### src/rtl/muldiv_pkg.sv
// Shared constants for the multiply/divide sequencer: FSM encoding,
// operation select codes and default iteration counts.
package muldiv_pkg;

   localparam logic [2:0] ST_IDLE  = 3'd0;
   localparam logic [2:0] ST_LOAD  = 3'd1;
   localparam logic [2:0] ST_RUN   = 3'd2;
   localparam logic [2:0] ST_WRITE = 3'd3;
   localparam logic [2:0] ST_DONE  = 3'd4;

   localparam logic OP_MULT = 1'b0;
   localparam logic OP_DIV  = 1'b1;

   localparam int ITER_MULT_DEF = 32;
   localparam int ITER_DIV_DEF  = 32;

endpackage

### src/rtl/hi_lo_reg.sv
// Architectural HI/LO register pair with a shared write enable.
module hi_lo_reg #(
   parameter int WIDTH = 32
) (
   input  logic             clk_i,
   input  logic             reset_i,
   input  logic             we_i,
   input  logic [WIDTH-1:0] hi_i,
   input  logic [WIDTH-1:0] lo_i,
   output logic [WIDTH-1:0] hi_o,
   output logic [WIDTH-1:0] lo_o
);

   logic [WIDTH-1:0] hi_q;
   logic [WIDTH-1:0] lo_q;

   // Capture both words together; otherwise hold indefinitely.
   always_ff @(posedge clk_i) begin
      if (reset_i) begin
         hi_q <= '0;
         lo_q <= '0;
      end else if (we_i) begin
         hi_q <= hi_i;
         lo_q <= lo_i;
      end
   end

   assign hi_o = hi_q;
   assign lo_o = lo_q;

endmodule

### src/rtl/muldiv_ctrl.sv
// Sequencer for the iterative multiply/divide cores: latches the request,
// pulses the core load, steps it a fixed count, then writes HI/LO.
module muldiv_ctrl
   import muldiv_pkg::*;
#(
   parameter int WIDTH     = 32,
   parameter int ITER_MULT = ITER_MULT_DEF,
   parameter int ITER_DIV  = ITER_DIV_DEF,
   parameter int CNT_W     = 6
) (
   input  logic             clk,
   input  logic             reset,
   input  logic             op_start,
   input  logic             op_sel,
   input  logic [WIDTH-1:0] op_a,
   input  logic [WIDTH-1:0] op_b,
   output logic             core_sel,
   output logic             core_load,
   output logic             core_step,
   output logic [WIDTH-1:0] core_a,
   output logic [WIDTH-1:0] core_b,
   input  logic [WIDTH-1:0] core_hi,
   input  logic [WIDTH-1:0] core_lo,
   output logic             busy,
   output logic             done,
   output logic             div_zero,
   output logic [WIDTH-1:0] hi,
   output logic [WIDTH-1:0] lo
);

   logic [2:0]       state_q, state_d;
   logic [CNT_W-1:0] cnt_q,   cnt_d;
   logic             sel_q,   sel_d;
   logic [WIDTH-1:0] a_q,     a_d;
   logic [WIDTH-1:0] b_q,     b_d;
   logic             dz_q,    dz_d;

   // Next-state, counter and operand-latch decode.
   always_comb begin
      state_d = state_q;
      cnt_d   = cnt_q;
      sel_d   = sel_q;
      a_d     = a_q;
      b_d     = b_q;
      dz_d    = dz_q;
      case (state_q)
         ST_IDLE: begin
            if (op_start) begin
               sel_d = op_sel;
               a_d   = op_a;
               b_d   = op_b;
               // A zero divisor never touches the core; report it directly.
               if ((op_sel == OP_DIV) && (op_b == '0)) begin
                  dz_d    = 1'b1;
                  state_d = ST_DONE;
               end else begin
                  state_d = ST_LOAD;
               end
            end
         end
         ST_LOAD: begin
            cnt_d   = (sel_q == OP_DIV) ? CNT_W'(ITER_DIV) : CNT_W'(ITER_MULT);
            state_d = ST_RUN;
         end
         ST_RUN: begin
            // The step with cnt==1 is the last one, so RUN lasts exactly ITER cycles.
            cnt_d = cnt_q - 1'b1;
            if (cnt_q == CNT_W'(1)) begin
               state_d = ST_WRITE;
            end
         end
         ST_WRITE: begin
            state_d = ST_DONE;
         end
         ST_DONE: begin
            dz_d    = 1'b0;
            state_d = ST_IDLE;
         end
         default: begin
            state_d = ST_IDLE;
         end
      endcase
   end

   // Control and operand registers; reset overrides everything.
   always_ff @(posedge clk) begin
      if (reset) begin
         state_q <= ST_IDLE;
         cnt_q   <= '0;
         sel_q   <= OP_MULT;
         a_q     <= '0;
         b_q     <= '0;
         dz_q    <= 1'b0;
      end else begin
         state_q <= state_d;
         cnt_q   <= cnt_d;
         sel_q   <= sel_d;
         a_q     <= a_d;
         b_q     <= b_d;
         dz_q    <= dz_d;
      end
   end

   hi_lo_reg #(
      .WIDTH (WIDTH)
   ) u_hi_lo (
      .clk_i   (clk),
      .reset_i (reset),
      .we_i    (state_q == ST_WRITE),
      .hi_i    (core_hi),
      .lo_i    (core_lo),
      .hi_o    (hi),
      .lo_o    (lo)
   );

   // Outputs decode purely from registered state.
   assign core_sel  = sel_q;
   assign core_a    = a_q;
   assign core_b    = b_q;
   assign core_load = (state_q == ST_LOAD);
   assign core_step = (state_q == ST_RUN);
   assign busy      = (state_q == ST_LOAD) || (state_q == ST_RUN) || (state_q == ST_WRITE);
   assign done      = (state_q == ST_DONE);
   assign div_zero  = (state_q == ST_DONE) && dz_q;

endmodule

### config.mk
export PLATFORM = asap7
export DESIGN_NAME = muldiv_ctrl
export DESIGN_NICKNAME = d
export VERILOG_FILES = /design/src/rtl/muldiv_pkg.sv /design/src/rtl/hi_lo_reg.sv /design/src/rtl/muldiv_ctrl.sv
export SDC_FILE = /design/constraint.sdc
export NUM_CORES = 1
export LEC_CHECK = 0
export BUFFER_PORTS_ARGS = -buffer_cell BUFx4_ASAP7_75t_R
export CELL_PAD_IN_SITES_DETAIL_PLACEMENT = 0
export CELL_PAD_IN_SITES_GLOBAL_PLACEMENT = 1
export CORE_AREA = 1.2 1.2 22.6 14.3
export CORNER = WC
export CTS_BUF_LIST = BUFx4_ASAP7_75t_R BUFx8_ASAP7_75t_R BUFx16f_ASAP7_75t_R
export DETAILED_ROUTE_END_ITERATION = 8
export DIE_AREA = 0 0 23.8 15.5
export MAX_ROUTING_LAYER = M5
export PLACE_DENSITY_LB_ADDON = 0.1
export SYNTH_ARGS = -nofsm -noshare
export SYNTH_HDL_FRONTEND = slang
export SYNTH_SLANG_ARGS = --single-unit
### constraint.sdc
# times in ps, capacitances in fF
create_clock -name clk -period 350 [get_ports clk]
set_input_delay 17.5 -clock clk [delete_from_list [all_inputs] [get_ports clk]]
set_output_delay 17.5 -clock clk [all_outputs]
set_load 1 [all_outputs]
* Word-level counts from Yosys, hierarchy flattened
Index checks and enable logic that the tools add are counted.
** Cells by class
- Add/subtract/negate cells :: 1
- Multiply operators :: 0
- Divide/modulo/power cells :: 0
- $lt $le $gt $ge :: 0
- Equality and inequality tests :: 8
- Shifts and indexed selects :: 0
- Multiplexer cells :: 8
- Bitwise logic cells :: 0
- Reduce and logical (&&, ||, !) cells :: 11
** Operators with widths (number)
- 32-bit logical NOT :: 1
- 3-bit one-hot mux with 4 select lines :: 1
- 6-bit one-hot mux with 2 select lines :: 1
- 3-bit two-way mux :: 3
- 3-bit by 2-bit == test with 1-bit output (second input constant) :: 2
- 6-bit by 1-bit == test with 1-bit output (second input constant) :: 1
- 6-bit by 1-bit subtractor with 6-bit output (second input constant) :: 1
- 2-bit != test (second input constant) :: 2
- 2-bit AND reduction :: 2
- 2-bit nonzero test :: 2
- 3-bit by 1-bit == test with 1-bit output (second input constant) :: 1
- 3-bit == test (second input constant) :: 1
- 3-bit logical NOT :: 1
- 3-bit AND reduction :: 1
- 1-bit logical AND :: 2
- 1-bit logical OR :: 2
- 1-bit two-way mux :: 2
- 2-bit by 1-bit != test with 1-bit output (second input constant) :: 1
- 1-bit one-hot mux with 2 select lines :: 1
** Word-level totals
- Register bits after elaboration :: 139
- Latch bits :: 0
- Bits in writable memories :: 0
- Memory bits (read-only) :: 0
- Bits of input ports :: 132
- Word-level logic and storage cells :: 36
- Memories :: 0

* Logic depth before layout (Yosys ltp)
Gate-level depths: netlist (run 1).
- Depth in word-level cells :: 5
- Depth in mapped cells :: 8
- Mapped depth without buffers :: 5

* By module
From an unflattened synthesis (run 1), not the netlist that was laid out.
** Unflattened totals
- Cell total of the unflattened synthesis :: 770
- Area, all modules :: 95.966 µm²
** Modules (own cells, without submodules)
- muldiv_ctrl :: instances 1, cells each 429, area each 52.430 µm², sequential area each 21.870 µm²
- hi_lo_reg :: instances 1, cells each 341, area each 43.536 µm², sequential area each 18.662 µm²

* Least setup slack after synthesis (run 1)
No wires, ideal clock.
- Kind :: register to register
- From :: register state_q[2]
- To :: register b_q[23] (netlist: core_b[23])
- Setup time :: 27.6 ps
- Data arrival time :: 352.0 ps
- Setup slack :: -29.5 ps
- Stages on the path, launching flop included :: 8
- Buffers on the path :: 4
- Clock period less this slack :: 379.5 ps
- Cells stage by stage :: DFFHQNx1 -> BUFx3 -> AND3x1 -> BUFx3 -> BUFx2 -> AO21x1 -> OA211x2 -> BUFx2
** On the way
- Longest elaborated chain between the ends :: 2
** Ends and longest elaborated chain
- start, declared :: RTL line muldiv_ctrl.sv:31 : logic [2:0] state_q, state_d;
- start signal, assigned :: RTL line muldiv_ctrl.sv:95 : state_q <= state_d;
- 3-bit logical NOT :: RTL line muldiv_ctrl.sv:46 : case (state_q)
- 2-bit AND reduction (no line)
- end signal, assigned :: RTL line muldiv_ctrl.sv:92 : b_q <= '0;
- end signal, assigned :: RTL line muldiv_ctrl.sv:99 : b_q <= b_d;
- end, declared :: RTL line muldiv_ctrl.sv:35 : logic [WIDTH-1:0] b_q, b_d;
Every way passes these cells.
A chain may end at the register's enable or synchronous reset.

* Worst setup path after layout (run 1)
- From :: register state_q[0]
- To :: register u_hi_lo.hi_q[20] (netlist: u_hi_lo.hi_o[20])
** On the way
- Longest elaborated chain between the ends :: 1
** Ends and longest elaborated chain
- 3-bit by 2-bit == test with 1-bit output :: RTL line muldiv_ctrl.sv:109 : .we_i (state_q == ST_WRITE),
- end signal, assigned :: RTL line hi_lo_reg.sv:23 : hi_q <= hi_i;
- end, declared :: RTL line hi_lo_reg.sv:14 : logic [WIDTH-1:0] hi_q;
Every way passes these cells.

==> flow_summary.json, run 1 <==
{
  "ys_seq_area_share_pct": 44.2,
  "synthDistinctLibCells": 27,
  "synth-seq-cells": 139,
  "reg2reg_from": "state_q[0]",
  "grt_max_degree": 42,
  "synth-main-ff-cell": "DFFHQNx1",
  "syn_nets": 900,
  "cts_tree": "built",
  "h-tree-depth": 4,
  "gr-usage-m4_pct": 4.14,
  "die_y_um": 15.5,
  "drc": 0,
  "worst_path_most_repeated_cell": "BUFx6f",
  "die_area_um2": 369,
  "syn_area_per_cell_um2": 0.119,
  "wl_m3_um": 1100,
  "crit_buf_inv": 4,
  "cp-start-kind": "register",
  "ys_async_sr_fraction_pct": 0,
  "worst-path-max-fanout": 14,
  "start_util_pct": 33.9,
  "insertion_delay_ps": 113,
  "clockBufferDepth": 2,
  "cts_buffers": 17,
  "stdcell_count": 1288,
  "crit_chain": "BUFx3 > BUFx6f > OR3x1 > BUFx6f > BUFx6f > NAND2x1 > OA211x2",
  "grt_overflow_total": 0,
  "wl_m4_um": 242,
  "power_density_nw_per_um2": 11500,
  "layout-drive-gt1-share_pct": 64.1,
  "drv_slew": 0,
  "wl_per_cell_um": 2.03,
  "n_antenna_cell": 0,
  "status": "finished with violations",
  "setup_viol": 134,
  "vias_per_cell": 6.17,
  "postLayoutCellArea_um2": 142,
  "clock_sinks": 139,
  "fmax_mhz": 2620,
  "routed_wl_um": 2610,
  "skew_ps": 8.37,
  "grt_usage_pct": 10.7,
  "die_x_um": 23.8,
  "nNetsFinal": 1317,
  "dpl-instance-area_um2": 111,
  "wl_m2_um": 1090,
  "synth_top_area_share_pct": 44.2,
  "hold_violations": 0,
  "worstMarginPinSlew_ps": 109,
  "cts_root_buf": "BUFx8",
  "violations": "setup timing",
  "most-common-layout-cells": "BUFx2, BUFx4, INVx1, DFFHQNx1, OA211x2",
  "synth.cell_area_um2": 91.7,
  "yosys-top-cells-area": "DFFHQNx1, OA211x2, BUFx2, INVx1, NAND2x1",
  "min_period_over_period_pct": 109,
  "reg2reg_to": "u_hi_lo.hi_o[20]",
  "core_area_um2": 271,
  "leakage_nw": 2200,
  "grt_pass1_wl_um": 3870,
  "dp_hpwl_um": 1840,
  "rr_worst_depth": 7,
  "gp_congestion": 0.573,
  "postSynthCellCount": 768,
  "dpl.cell_count": 978,
  "crit_required_ps": 439,
  "via_count": 7949,
  "yosysWarnings": 1,
  "min_delay_path_depth": 3,
  "hp-start": "op_start",
  "rows": 47,
  "whs_ps": 16.2,
  "crit_family": "buffers and inverters",
  "area_growth_pct": 55.1,
  "boundaryPins": 266,
  "critical_path_arrival_ps": 470,
  "gr-usage-m3_pct": 14.2,
  "slew_headroom_pct": 66.1,
  "first_pass_iters": 3,
  "vdd_drop_max_mv": 6.59,
  "m2_usage_pct": 18.6,
  "r2r_slack_ps": -32,
  "ant_nets": 0,
  "fillers": 1408,
  "max_cap_viol_count": 0,
  "clk_pin_slew_worst_paths_ps": 18,
  "whs_endpoint": "core_a[4]",
  "grt_busiest_layer": "M2",
  "crit_type": "reg2reg",
  "setup_ws_ps": -31.9,
  "grt_pass1_vias": 7483,
  "cp-end-kind": "register",
  "critPathMaxStageDelay_ps": 81,
  "fin_crit_ps": 382,
  "synth_top_area_cell": "DFFHQNx1",
  "dr.first_iter.drc_count": 166,
  "layout_commonest_cell": "BUFx2",
  "min_path_type": "in2reg",
  "cp_slowest_cell": "DFFHQNx1",
  "io_buffers": 265,
  "rsz0062_at_grt": "true"
}
cells by family (layout without fill, tap and decap cells):
logic type,after synthesis,after routing,synth area share [%]
buffers and inverters,325,751,21.5
AO/OA/AOI/OAI,203,203,24.0
XOR/XNOR,3,3,0.525
flip-flops,139,139,44.2
AND/OR/NAND/NOR,98,98,9.79
metal layers:
metal,part of all wire (%),vias up
M7,0,-
M6,0,0
M5,6.8,0
M4,9.3,193
M3,42,479
M2,42,4077
M1,-,3200
area by class of cell:
class / instances / area, um2 / share of cell area [%]
clock buffers: 26 / 6.66 / 4.69
multi-input cells: 304 / 32.7 / 23.0
well taps: 94 / 2.74 / 1.93
clock inverters: 2 / 0.117 / 0.0820
flip-flops and latches: 139 / 40.5 / 28.5
inverters: 142 / 6.27 / 4.41
repair buffers: 581 / 53.2 / 37.4
sequential cells by signal, summed over array words and instances, names as in the netlist:
register,count
cnt_q,6
core_sel,1
u_hi_lo.hi_o,32
core_b,32
core_a,32
u_hi_lo.lo_o,32
state_q,3
dz_q,1
power by group:
part	internal, mW	switching, mW
Combinational	0.380	0.243
Clock	0.312	0.153
Sequential	0.508	0.0355
Total	1.20	0.432
per-stage QoR:
step	util [%]	TNS, ps	setup slack (ps)	power, mW
finish	52.5	-2735	-31.9	1.63
global route	52.5	-4175	-43.1	1.69
CTS	50.1	-2034	-28.9	1.60
detailed placement	41.2	-90.4	-35.5	1.07
global placement	41.2	-82.4	-33.0	1.07
floorplan	-	-889	-9.68	0.943
repair_timing:
item | CTS | global route
endpoints found under the setup margin | 6 | 138
resized for setup | 46 | 33
hold endpoints to repair | 137 | 28
hold buffers | 205 | 55
setup buffers | 9 | 10
pin swaps | 6 | 17
gates cloned | 1 | 5
cell usage after synthesis (all sizes together) (2+ instances only):
master	instances
AND2	4
AND3	6
AND4	2
AO21	65
AOI21	3
AOI211	2
BUF	183
DFFHQN	139
INV	142
NAND2	66
OA211	129
OR3	8
OR4	4
OR5	4
XOR2	2
how the worst max path moves through the flow:
| stage | start | endpoint | slack, ps | cells past startpoint |
|---|---|---|---|---|
| floorplan | state_q[2] | u_hi_lo.hi_o[22] | -10 | 8 |
| global route | state_q[0] | u_hi_lo.lo_o[11] | -43 | 7 |
| global placement | op_b[24] | dz_q | -33 | 6 |
| finish | state_q[0] | u_hi_lo.hi_o[20] | -32 | 7 |
| detailed placement | op_b[24] | dz_q | -36 | 6 |
| CTS | state_q[0] | u_hi_lo.hi_o[20] | -29 | 7 |
worst register-to-register path, stage delays in order (launching register included):
cell and delay (ps):
DFFHQNx1 81, BUFx3 39, BUFx6f 26, OR3x1 59, BUFx6f 46, BUFx6f 44, NAND2x1 22, OA211x2 41
No activity file was read; power rests on OpenSTA's default activity.
==> inputs of run 2 (changes only) <==
- CORE_AREA: 1.2 1.2 22.6 14.3 -> 1.2 1.2 17.8 18
- DIE_AREA: 0 0 23.8 15.5 -> 0 0 19 19.2
- SETUP_SLACK_MARGIN: not set -> 2.0
==> flow_summary.json, run 2 (synthesis gave the netlist of run 1 again) <==
{
  "whs_ps": -25.7,
  "min_period_over_period_pct": 117,
  "start_util_pct": 33.7,
  "cp-end-kind": "register",
  "multi_input_area_um2": 32.3,
  "max_cap_viol_count": 0,
  "fin_crit_ps": 409,
  "die_x_um": 19,
  "dpl-instance-area_um2": 112,
  "via_count": 9032,
  "fillers": 1299,
  "clockBufferDepth": 2,
  "wl_per_cell_um": 1.86,
  "dp_hpwl_um": 1730,
  "core_area_um2": 272,
  "grt_max_degree": 46,
  "tns_ps": -5168,
  "grt_overflow_total": 0,
  "crit_required_ps": 482,
  "total_power_mw": 1.74,
  "first_pass_iters": 3,
  "cp-start-kind": "register",
  "crit_type": "reg2reg",
  "violations": "hold timing, setup timing",
  "cts_root_buf": "BUFx4",
  "most-common-layout-cells": "BUFx2, BUFx4, INVx1, DFFHQNx1, OA211x2",
  "drv_slew": 0,
  "area_growth_pct": 74.6,
  "routed_wl_um": 2860,
  "grt_pass1_vias": 7724,
  "ff_latch_area_um2": 40.5,
  "die_y_um": 19.2,
  "insertion_delay_ps": 157,
  "io_buffers": 265,
  "ant_nets": 0,
  "clk_pin_slew_worst_paths_ps": 21,
  "cts_tree": "built",
  "power_density_nw_per_um2": 10900,
  "h-tree-depth": 4,
  "grt_pass1_wl_um": 3900,
  "rr_worst_depth": 7,
  "worst-path-max-fanout": 8,
  "leakage_nw": 2430,
  "reg2reg_to": "u_hi_lo.lo_o[24]",
  "setup_viol": 137,
  "reg2reg_from": "state_q[1]",
  "vias_per_cell": 5.86,
  "gp_congestion": 0.573,
  "nNetsFinal": 1537,
  "min_path_type": "in2reg",
  "status": "finished with violations",
  "skew_ps": 11.3,
  "r2r_slack_ps": -59,
  "grt_usage_pct": 10.8,
  "die_area_um2": 365,
  "layout-drive-gt1-share_pct": 69.4,
  "rows": 61,
  "boundaryPins": 266,
  "dr.first_iter.drc_count": 162,
  "fmax_mhz": 2440,
  "layout_commonest_cell": "BUFx2",
  "critical_path_arrival_ps": 541,
  "drc": 0,
  "slew_headroom_pct": 51.6,
  "hold_violations": 38,
  "hp-start": "core_lo[3]",
  "cts_buffers": 17,
  "n_antenna_cell": 0,
  "whs_endpoint": "u_hi_lo.lo_o[3]",
  "worstMarginPinSlew_ps": 155,
  "rsz0062_at_grt": "true",
  "postLayoutCellArea_um2": 160,
  "clock_sinks": 139,
  "setup_ws_ps": -59.2,
  "vdd_drop_max_mv": 5.04,
  "min_delay_path_depth": 4
}
==> run 2: cell count changes in the layout (fill, tap and decap cells not counted), sizes merged <==
cell  before  now
INV      144  150
BUF      607  825
==> run 2: layout make-up <==
type	instances	share of cell area, %
clock buffer	24	4.26
clock inverter	8	0.492
inverter	142	3.92
multi-input combinational	304	20.2
sequential	139	25.3
tap	122	2.22
timing repair buffer	801	43.6
==> run 2: report_power, final <==
| part | internal (mW) | total (mW) | switching (mW) |
|---|---|---|---|
| combinational | 0.415 | 0.672 | 0.255 |
| clock | 0.345 | 0.525 | 0.180 |
| sequential | 0.506 | 0.541 | 0.0346 |
==> run 2: timing repair <==
action	CTS	global route
hold endpoints to repair	139	132
pin swaps	6	7
hold buffers	213	257
cloned	9	3
resized for setup	48	33
setup buffers	15	11
setup endpoints to repair	73	141
==> run 2: how the worst max path moves through the flow <==
stage	depth (start not counted)	to	startpoint	slack, ps
2_1_floorplan	8	u_hi_lo.hi_o[22]	state_q[2]	-10
3_3_place_gp	6	dz_q	op_b[12]	-21
3_5_place_dp	6	dz_q	op_b[24]	-26
4_1_cts	5	div_zero	state_q[1]	-58
5_1_grt	5	div_zero	state_q[1]	-69
6_report	7	u_hi_lo.lo_o[24]	state_q[1]	-59
==> run 2: routing by layer <==
metal	routed length (um)	vias to the layer above	global-route usage, %
M7	0	-	-
M3	1340	559	15.4
M2	1110	4702	18.5
M5	120	0	3.03
M4	279	127	4.01
M1	-	3644	-
M6	0	0	-
==> run 2: metrics by stage <==
| step | setup slack, ps | cells | util [%] |
|---|---|---|---|
| floorplan | -9.68 | 768 | - |
| global placement | -20.9 | 1002 | 41.2 |
| detailed placement | -25.8 | 1002 | 41.2 |
| CTS | -58.5 | 1270 | 50.9 |
| global route | -68.7 | 1540 | 58.8 |
| finish | -59.2 | 1540 | 58.8 |
==> run 2: critical path, cell delays in order, from the launching register on <==
cell and delay (ps):
DFFHQNx1 88, BUFx2 43, BUFx2 33, OR3x2 68, BUFx12f 40, BUFx4 51
NAND2x1 19, OA211x2 42
